===== src/rtl/mem_access_ctrl.sv =====
// MAR/MDR memory-path sequencer for the LC-3b core, arbitrating instruction fetch against
// data/TRAP accesses and producing Moore-decoded datapath strobes and completion acks.
module mem_access_ctrl #(
    parameter int MAX_WAIT = 16,
    parameter bit FAIR     = 1'b1
) (
    input  logic clk,
    input  logic rst_n,
    input  logic req_f,
    input  logic req_d,
    input  logic req_d_we,
    input  logic req_d_byte,
    input  logic req_d_trap,
    input  logic mem_r,
    output logic ld_mar,
    output logic mar_sel,
    output logic gate_pc,
    output logic mem_en,
    output logic mem_we,
    output logic mem_byte,
    output logic ld_mdr,
    output logic ack_f,
    output logic ack_d,
    output logic err
);

    typedef enum logic [2:0] {StIdle, StLdMar, StAccess, StLdMdr, StDone} state_e;
    typedef enum logic [1:0] {OwnNone, OwnFetch, OwnData} owner_e;

    // Counter only needs to reach MAX_WAIT-1 before the timeout decision is taken.
    localparam int unsigned CntW = (MAX_WAIT > 1) ? $clog2(MAX_WAIT) : 1;
    localparam logic [CntW-1:0] WaitLast = CntW'(MAX_WAIT - 1);

    state_e          state_q, state_d;
    owner_e          owner_q, owner_d;
    logic            we_q, we_d;
    logic            byte_q, byte_d;
    logic            trap_q, trap_d;
    logic            last_data_q, last_data_d;
    logic            tmo_q, tmo_d;
    logic [CntW-1:0] cnt_q, cnt_d;
    logic            grant_data;

    always_ff @(posedge clk or negedge rst_n) begin
        if (!rst_n) begin
            state_q     <= StIdle;
            owner_q     <= OwnNone;
            we_q        <= 1'b0;
            byte_q      <= 1'b0;
            trap_q      <= 1'b0;
            last_data_q <= 1'b1;
            tmo_q       <= 1'b0;
            cnt_q       <= '0;
        end else begin
            state_q     <= state_d;
            owner_q     <= owner_d;
            we_q        <= we_d;
            byte_q      <= byte_d;
            trap_q      <= trap_d;
            last_data_q <= last_data_d;
            tmo_q       <= tmo_d;
            cnt_q       <= cnt_d;
        end
    end

    always_comb begin
        state_d     = state_q;
        owner_d     = owner_q;
        we_d        = we_q;
        byte_d      = byte_q;
        trap_d      = trap_q;
        last_data_d = last_data_q;
        tmo_d       = tmo_q;
        cnt_d       = cnt_q;
        grant_data  = 1'b0;
        case (state_q)
            StIdle: begin
                if (req_f || req_d) begin
                    // Contention: round-robin against the last grant, or data priority.
                    grant_data = req_d && (!req_f || !FAIR || !last_data_q);
                    owner_d    = grant_data ? OwnData : OwnFetch;
                    we_d       = grant_data && req_d_we;
                    byte_d     = grant_data && req_d_byte;
                    trap_d     = grant_data && req_d_trap;
                    tmo_d      = 1'b0;
                    state_d    = StLdMar;
                end
            end
            StLdMar: begin
                cnt_d   = '0;
                state_d = StAccess;
            end
            StAccess: begin
                if (mem_r) begin
                    state_d = (we_q && !trap_q) ? StDone : StLdMdr;
                end else if (MAX_WAIT > 0 && cnt_q == WaitLast) begin
                    tmo_d   = 1'b1;
                    state_d = StDone;
                end else begin
                    cnt_d = cnt_q + 1'b1;
                end
            end
            StLdMdr: begin
                state_d = StDone;
            end
            StDone: begin
                last_data_d = (owner_q == OwnData);
                owner_d     = OwnNone;
                state_d     = StIdle;
            end
            default: begin
                state_d = StIdle;
            end
        endcase
    end

    always_comb begin
        ld_mar   = 1'b0;
        mar_sel  = 1'b0;
        gate_pc  = 1'b0;
        mem_en   = 1'b0;
        mem_we   = 1'b0;
        mem_byte = 1'b0;
        ld_mdr   = 1'b0;
        ack_f    = 1'b0;
        ack_d    = 1'b0;
        err      = 1'b0;
        case (state_q)
            StLdMar: begin
                ld_mar  = 1'b1;
                gate_pc = (owner_q == OwnFetch);
                mar_sel = (owner_q == OwnData) && trap_q;
            end
            StAccess: begin
                mem_en   = 1'b1;
                mem_we   = we_q && !trap_q;
                mem_byte = byte_q && !trap_q;
            end
            StLdMdr: begin
                // Byte qualifier stays with the memory cycle while the read data is captured.
                mem_en   = 1'b1;
                mem_byte = byte_q && !trap_q;
                ld_mdr   = 1'b1;
            end
            StDone: begin
                ack_f = (owner_q == OwnFetch);
                ack_d = (owner_q == OwnData);
                err   = tmo_q;
            end
            default: begin
            end
        endcase
    end

endmodule

===== config.mk =====
export PLATFORM = asap7
export DESIGN_NAME = mem_access_ctrl
export DESIGN_NICKNAME = d
export VERILOG_FILES = /design/src/rtl/mem_access_ctrl.sv
export SDC_FILE = /design/constraint.sdc
export NUM_CORES = 1
export LEC_CHECK = 0
export BUFFER_PORTS_ARGS = -buffer_cell BUFx2_ASAP7_75t_R
export CORE_MARGIN = 1
export CORE_UTILIZATION = 55
export CORNER = TC
export DETAILED_ROUTE_END_ITERATION = 10
export GPL_TIMING_DRIVEN = 0
export PLACE_DENSITY_LB_ADDON = 0.05
export REMOVE_ABC_BUFFERS = 1
export SYNTH_ARGS = -nofsm -noshare
export SYNTH_HDL_FRONTEND = slang
export SYNTH_SLANG_ARGS = --single-unit

===== constraint.sdc =====
# times in ps, capacitances in fF
create_clock -name clk -period 540 [get_ports clk]
set_input_delay 54 -clock clk [delete_from_list [all_inputs] [get_ports clk]]
set_output_delay 54 -clock clk [all_outputs]
set_load 1 [all_outputs]

==> results of run 1 <==
## through the flow
stage          area (um2)  util, %
3_5_place_dp        13.81    71.31
4_1_cts             14.03    72.44
5_1_grt             14.03    72.44
3_3_place_gp        13.81    71.31
6_report            14.03    72.44
2_1_floorplan       11.63        -
## Yosys cell counts
cell	instances
AND4x1	2
OAI21x1	1
AOI21x1	3
OA21x2	1
AO211x2	2
TIEHIx1	1
AND5x1	1
AO32x1	3
BUFx2	1
OR3x1	2
AND3x1	11
AO22x1	3
OA211x2	2
NAND2x1	3
AND4x2	1
OR2x2	2
INVx1	16
OR4x1	2
BUFx3	1
AO21x1	5
NOR2x1	4
DFFASRHQNx1	14
## path summary, 6_finish.rpt
kind                                  from          end  slack, ps  cells after the start
worst max-delay path            state_q[0]      mar_sel        222                      4
worst min-delay path                 rst_n        tmo_q         12                      1
worst max register to register  state_q[1]     cnt_q[2]        286                      4
worst min register to register    cnt_q[3]     cnt_q[3]         58                      1
max in group asynchronous            rst_n  last_data_q        488                      1
min in group clk                req_d_trap       trap_q         29                      2
## state kept, by name, indices dropped and copies added (netlist names)
name         cells
byte_q           1
cnt_q            4
last_data_q      1
owner_q          2
state_q          3
tmo_q            1
trap_q           1
we_q             1
## logic make-up (layout without fill, tap and decap cells)
| kind of cell | Yosys count | after routing | synth area share (%) |
|---|---|---|---|
| compound gates | 20 | 20 | 21.82 |
| buf+inv | 18 | 36 | 7.662 |
| flops | 14 | 14 | 47.27 |
| other cells | 1 | 14 | 0.3896 |
| simple gates | 28 | 28 | 22.86 |
## final cells by class
cell class	count	area (um2)	share of cell area (%)
Tap cell	32	0.9331	6.653
Timing Repair Buffer	17	1.239	8.836
Inverter	16	0.6998	4.990
Multi-Input combinational cell	48	5.016	35.76
Clock buffer	3	0.2187	1.559
Tie cell	14	0.6124	4.366
Sequential cell	14	5.307	37.84
## layer usage
layer	global-route usage (%)	routed length [um]	vias to the layer above	part of all wire, %
M1	-	-	331	-
M2	14.88	81	491	37
M3	12.61	105	79	48
M4	2.200	21	13	9.7
M5	2.971	9	0	4.1
M6	0	0	0	0
M7	0	0	-	0
## power by group through the flow
stage,Sequential [mW],Clock (mW),Combinational (mW)
after floorplan,0.0521,0,0.0472
after global placement,0.0537,0,0.0577
after detailed placement,0.0541,0,0.0586
after CTS,0.0537,0.0151,0.0588
after global routing,0.0548,0.0160,0.0622
final,0.0539,0.0148,0.0591
## worst reg2reg max path, stage by stage (launching register included)
cell	delay, ps
DFFASRHQNx1	79
INVx1	31
AND3x1	52
AND5x1	50
AO211x2	26
==> metrics, run 1 <==
CP Buf/Inv Count=2; die height=6.517 um; Cell Chain, Critical Path=INVx1 > AND3x1 > AND4x1 > BUFx2; CORE AREA=approximately 19 um2; DP Cell Count=around 140; leakage=8.565 nW; Slew Limit Fails=0; Crit Path Category=register to output pin; Fmax achieved=about 3100 MHz; first-pass GRT wire length=353 um; diode count=0; Int Pwr=roughly 0.072 mW; CTS resizes=0; pin count of the biggest net entering global routing=15; register area share after synthesis=between 40% and 50%; clock skew=approximately 2.8 ps; Synth top area share=47.27%; relative slew slack=72.87%; DRT antenna net count=0; RSZ-0062 raised after global routing=false; max-cap viol count=0; P_sw=0.05546 mW; filler instances=around 110; Starting Density=57.98%; Clk network pwr share=11.6%; outcome=finished, final reports clean; number of I/O port buffers=17; Mapped Cells=81; commonest non-fill, non-tap cell in the layout=BUFx2; Die ar.=42.47 um2; Synth Warn #=1; Switching Fraction=43.40%; total negative slack=0 ps; DP Worst Slack=about 270 ps; clock sink total=14; RD Place Congestion=0.4859; Hold WC Path Type=primary input to asynchronous set/reset pin; CP Launch Type=register; GRT overflow=0; Flop pwr share=between 40% and 50%; Synth Cell Area=11.23 um2; HPWL after DPL=158 um; DRT Pass-1 Iters=4; hold buffer count at CTS=0; Vias=914; IO Count=18; Worst-path clk slew=24 ps; worst-path fanout max=6; CP Data Required Time=486 ps; Yosys reg bits=14; post-CTS repair timing setup buffer count=0; share of cells above drive strength 1=around 25%; number of buffers added by the clock tree synthesis step=3; setup slack after layout=222.1 ps; CP Capture Type=output pin; Root Buffer Master=BUFx2; Period minus WS final=around 320 ps; Tcrit/Tclk final=58.86%; Area Growth Syn to Fin=24.93%; Worst-Skew Late Latency=41 ps; Tightest Pin Transition=86.81 ps; largest area contributor in the netlist=DFFASRHQNx1; Final nets=122; routed wire length per instance=1.507 um; CP max stage cell=DFFASRHQNx1; Non-Filler Instances=144; CP top delay family=simple AND/OR/NAND/NOR gates; Fin. Hold Viols=0; DRT Wirelength=between 200 and 250 um; CTS max path bufs=2; vias in the first global route=~830; slowest stage delay, CP=around 85 ps; Tot Pwr=0.1278 mW; initial drt markers=24; Yosys cell types=22; Total GRT Usage=6.634%; power share of the combinational group=46.2%; FP Rows=16; peak supply drop=between 2000 and 3000 uV; htree depth=1; top cells by area in the synthesized netlist=DFFASRHQNx1, AND3x1, INVx1, AO211x2, AO21x1; commonest cells after routing, fill and taps aside=BUFx2, INVx1, DFFASRHQNx1, TIEHIx1, AND3x1; Die Wd=6.517 um; pwr/cell area=9112 mW/mm2; setup violators final=0; Hold WS=~12 ps; Remaining DRCs=0; mean area per synthesized cell=0.1386 um2; WP data arrival=264 ps; CTS tree=done; Avg Vias per Cell=6.347
Note: power is estimated with default switching activity, not from simulation.
==> run 2, diff against run 1 <==
--- a/config.mk
+++ b/config.mk
@@ -7,7 +7,7 @@
 export LEC_CHECK = 0
 export BUFFER_PORTS_ARGS = -buffer_cell BUFx2_ASAP7_75t_R
 export CORE_MARGIN = 1
-export CORE_UTILIZATION = 55
+export CORE_UTILIZATION = 48
 export CORNER = TC
 export DETAILED_ROUTE_END_ITERATION = 10
 export GPL_TIMING_DRIVEN = 0
==> constraint.sdc (replaced) <==
# times in ps, capacitances in fF
create_clock -name clk -period 260 [get_ports clk]
set_input_delay 26 -clock clk [delete_from_list [all_inputs] [get_ports clk]]
set_output_delay 26 -clock clk [all_outputs]
set_load 1 [all_outputs]
==> run 2 against run 1 <==
Net effect: non-clock buffer count increased by 9; register-to-register slack got worse by 270 ps; die area up 10%; highest routed layer unchanged; cell count increased by 8.3%; final area increased by 7.3%; hold slack got worse by 11 ps; via count grew 1.6%; power grew 130%; worst setup slack lost 220 ps; combinational power increased by 140%.
==> metrics, run 2 (synthesized netlist as in run 1, its figures left out) <==
outcome=finished, final reports clean; Avg Vias per Cell=5.955; M2 layer wirelength in the final routing=~86 um; Hold WC Path Type=primary input to asynchronous set/reset pin; Starting Density=50.89%; Vias=between 900 and 1000; worst-path fanout max=6; DP Area=13.87 um2; CTS tree=done; M4 wire len=18 um; DR WL M3=105 um; Final nets=131; setup slack after layout=4.400 ps; Root Buffer Master=BUFx2; reg2reg path depth=4; Tightest Pin Transition=59.59 ps; Hold WS=1.591 ps; die height=6.836 um; commonest cells after routing, fill and taps aside=BUFx2, INVx1, DFFASRHQNx1, TIEHIx1, AND3x1; Final Cell Area=15.05 um2; FF-to-FF setup slack=11 ps; Period minus WS final=255.6 ps; CP max stage cell=DFFASRHQNx1; pin count of the biggest net entering global routing=13; Area Growth Syn to Fin=34.02%; WP data arrival=230 ps; Top Registers=cnt_q (4), state_q (3), owner_q (2); DP Worst Slack=12.17 ps; leakage=between 9 and 10 nW; fin util=68.21%; CP top delay family=simple AND/OR/NAND/NOR gates; Slew Limit Fails=0; CTS max path bufs=2; DP Cell Count=143; Fmax achieved=between 3000 and 4000 MHz; Fin. Hold Viols=0; CP Launch Type=register; Worst R2R Start=cnt_q[0]; GRT overflow=0; Cell Chain, Critical Path=INVx1 > AND3x2 > AND4x1 > BUFx2; Total GRT Usage=6.407%; slowest stage delay, CP=~67 ps; CP Data Required Time=approximately 230 ps; total negative slack=0 ps; max FFs per register=4; Worst-Skew Late Latency=between 40 and 50 ps; Die ar.=roughly 47 um2; DRT Wirelength=~220 um; clock skew=2.845 ps; Tot Pwr=0.2942 mW; Non-Filler Instances=about 160; CP Capture Type=output pin; number of I/O port buffers=17; Tcrit/Tclk final=98.31%; CORE AREA=around 22 um2; max-cap viol count=0; peak supply drop=7830 uV; DRT antenna net count=0; number of buffers added by the clock tree synthesis step=3; IO Count=18; share of cells above drive strength 1=33.61%; FP Rows=17; CP Buf/Inv Count=2; relative slew slack=just over 80%; filler instances=124; Die Wd=6.836 um; Reg with most FFs=cnt_q; RD Place Congestion=between 0.4 and 0.5; Remaining DRCs=0; RR Endpoint=cnt_q[1]; commonest non-fill, non-tap cell in the layout=BUFx2; pwr/cell area=19550 mW/mm2; setup violators final=0; clock sink total=14; RSZ-0062 raised after global routing=true; DRT Pass-1 Iters=2; Crit Path Category=register to output pin; first-pass GRT wire length=367 um; Worst-path clk slew=27 ps; htree depth=1; routed wire length per instance=1.417 um; HPWL after DPL=between 150 and 200 um; initial drt markers=41; diode count=0; vias in the first global route=870
-- run 2: cell types whose count changed in the layout (fill, tap and decap cells not counted) --
| cell | before | now |
|---|---|---|
| BUFx2 | 20 | 26 |
| BUFx3 | 0 | 3 |
| AND3x1 | 11 | 9 |
| AND3x2 | 0 | 2 |
| BUFx8 | 0 | 1 |
| NOR2x1 | 4 | 3 |
| NOR2x2 | 0 | 1 |
-- run 2: worst max-delay path by stage --
stage / startpoint / endpoint / depth (start not counted)
6_report: state_q[0] / mar_sel / 4
2_1_floorplan: state_q[1] / cnt_q[2] / 4
3_3_place_gp: state_q[1] / cnt_q[2] / 4
3_5_place_dp: state_q[1] / cnt_q[2] / 4
4_1_cts: state_q[2] / ack_d / 4
5_1_grt: state_q[0] / mar_sel / 4
-- run 2: what timing repair did --
item                                   in CTS  in global routing
setup buffers                               3                  0
setup endpoints to repair                   5                  3
hold buffers                                6                  0
pin swaps                                   0                  0
endpoints found under the hold margin      17                  0
gates resized for setup                     2                  1
-- run 2: worst min-delay path, cell delays in order --
cell and delay, ps:
BUFx2 13, BUFx2 16, BUFx2 21
-- run 2: area by class of cell --
| class | count | area (um2) | area share, % |
|---|---|---|---|
| multi-input cells | 48 | 5.103 | 33.91 |
| inverters | 16 | 0.6998 | 4.651 |
| tie cells | 14 | 0.6124 | 4.070 |
| flip-flops and latches | 14 | 5.307 | 35.27 |
| well taps | 34 | 0.9914 | 6.589 |
| clock buffers | 4 | 0.3937 | 2.616 |
| repair buffers | 26 | 1.939 | 12.89 |
-- run 2: per-layer routing --
layer / track usage [%] / share of wire [%]
M2: 14.51 / 39
M3: 12.13 / 48
M4: 2.479 / 8.1
M5: 2.439 / 4.1
M6: 0 / 0
M7: 0 / 0
-- run 2: power breakdown --
group	switching (mW)	internal, mW	leakage, nW
logic	0.0801	0.0643	7.08
registers	0.0199	0.0838	2.20
clock network	0.0214	0.0247	0.443
total	0.121	0.173	9.73
==> run 3, diff against run 2 <==
--- a/config.mk
+++ b/config.mk
@@ -7,7 +7,7 @@
 export LEC_CHECK = 0
 export BUFFER_PORTS_ARGS = -buffer_cell BUFx2_ASAP7_75t_R
 export CORE_MARGIN = 1
-export CORE_UTILIZATION = 48
+export CORE_UTILIZATION = 55
 export CORNER = TC
 export DETAILED_ROUTE_END_ITERATION = 10
 export GPL_TIMING_DRIVEN = 0
==> constraint.sdc (replaced) <==
# times in ps, capacitances in fF
create_clock -name clk -period 305 [get_ports clk]
set_input_delay 30.5 -clock clk [delete_from_list [all_inputs] [get_ports clk]]
set_output_delay 30.5 -clock clk [all_outputs]
set_load 1 [all_outputs]
==> run 3 against run 2 <==
Net effect: non-clock buffer count decreased by 8; global-route usage increased by 0.24 points; worst setup slack improved by 6.4 ps; die area decreased by 9.1%; clock-buffer cell count decreased by 1; sequential share of layout area increased by 2.4 points; largest power group unchanged.
==> metrics, run 3 (synthesized netlist as in run 1, its figures left out) <==
HPWL after DPL=158 um; die height=~6.5 um; peak supply drop=4674 uV; CP Capture Type=output pin; Starting Density=slightly below 60%; hold buffer count at CTS=1; Fmax achieved=about 3400 MHz; Avg Vias per Cell=between 6 and 7; Non-Filler Instances=145; max FFs per register=4; IO Count=18; CTS resizes=0; CP Launch Type=register; htree depth=1; Int Pwr=0.1282 mW; DRT Wirelength=220 um; clock skew=2.586 ps; Area Growth Syn to Fin=25.58%; max-cap viol count=0; WP data arrival=264 ps; Total GRT Usage=6.651%; first-pass GRT wire length=~350 um; CP Data Required Time=275 ps; Clk network pwr share=11.5%; pin count of the biggest net entering global routing=15; initial drt markers=32; CTS tree=done; Tightest Pin Transition=86.93 ps; DRT Pass-1 Iters=4; share of cells above drive strength 1=25.66%; Worst-path clk slew=23 ps; Flop pwr share=42.1%; Die Wd=6.517 um; vias in the first global route=828; DR WL M3=roughly 110 um; DP Cell Count=141; diode count=0; CTS max path bufs=2; commonest non-fill, non-tap cell in the layout=BUFx2; Top Registers=cnt_q (4), state_q (3), owner_q (2); Tot Pwr=0.2266 mW; power share of the combinational group=a little under half; M2 layer wirelength in the final routing=83 um; Worst-Skew Late Latency=41 ps; Root Buffer Master=BUFx2; DRT antenna net count=0; Vias=904; Crit Path Category=register to output pin; M4 wire len=approximately 20 um; Die ar.=42.47 um2; relative slew slack=72.83%; P_sw=0.09837 mW; CORE AREA=approximately 19 um2; number of buffers added by the clock tree synthesis step=3; Final nets=123; setup violators final=0; Switching Fraction=around 43%; total negative slack=0 ps; Hold WC Path Type=primary input to asynchronous set/reset pin; leakage=8.633 nW; RSZ-0062 raised after global routing=false; commonest cells after routing, fill and taps aside=BUFx2, INVx1, DFFASRHQNx1, TIEHIx1, AND3x1; post-CTS repair timing setup buffer count=0; FP Rows=16; Remaining DRCs=0; clock sink total=14; routed wire length per instance=1.517 um; Reg with most FFs=cnt_q; RD Place Congestion=0.4859; pwr/cell area=16070 mW/mm2; Fin. Hold Viols=0; GRT overflow=0; outcome=finished, final reports clean; Slew Limit Fails=0; Period minus WS final=between 200 and 300 ps; worst-path fanout max=6; number of I/O port buffers=17; Tcrit/Tclk final=96.47%
## run 3: cell types whose count changed in the layout (fill, tap and decap cells not counted), sizes merged
cell,change
BUF,-9
## run 3: final cells by class
type,instances,area [um2]
timing repair buffer,18,1.312
inverter,16,0.6998
tie,14,0.6124
fill,113,5.263
multi-input combinational,48,5.016
sequential,14,5.307
clock buffer,3,0.2187
tap,32,0.9331
## run 3: power groups by stage
stage          combinational, mW  sequential (mW)  clock (mW)
2_1_floorplan             0.0835           0.0922           0
3_3_place_gp               0.102           0.0951           0
3_5_place_dp               0.104           0.0958           0
4_1_cts                    0.104           0.0952      0.0267
5_1_grt                    0.110           0.0970      0.0283
6_report                   0.105           0.0955      0.0261
## run 3: path summary, 6_finish.rpt
check	endpoint	slack, ps	from	cells past startpoint
worst max-delay path	mar_sel	11	state_q[0]	4
worst min-delay path	tmo_q	5	rst_n	2
worst max register to register	cnt_q[2]	51	state_q[1]	4
worst min register to register	cnt_q[3]	58	cnt_q[3]	1
max in group asynchronous	last_data_q	261	rst_n	2
min in group clk	trap_q	5	req_d_trap	2
## run 3: critical path: stages (launching register included)
cell and delay [ps]:
DFFASRHQNx1 85, INVx1 31, AND3x1 50, AND4x1 36
BUFx2 20
## run 3: per-stage QoR
step	hold slack (ps)	util, %	area, um2	setup slack [ps]
final	4.720	72.82	14.10	10.76
after global routing	3.241	72.82	14.10	2.506
after CTS	4.519	72.82	14.10	10.46
after detailed placement	38.94	71.31	13.81	60.14
after global placement	38.48	71.31	13.81	62.45
after floorplan	3.832	-	11.63	72.79
## run 3: layer usage
layer,share of wire [%],global-route usage (%)
M2,38,14.97
M3,49,12.61
M4,9.1,2.200
M5,3.6,2.971
M6,0,0
M7,0,0
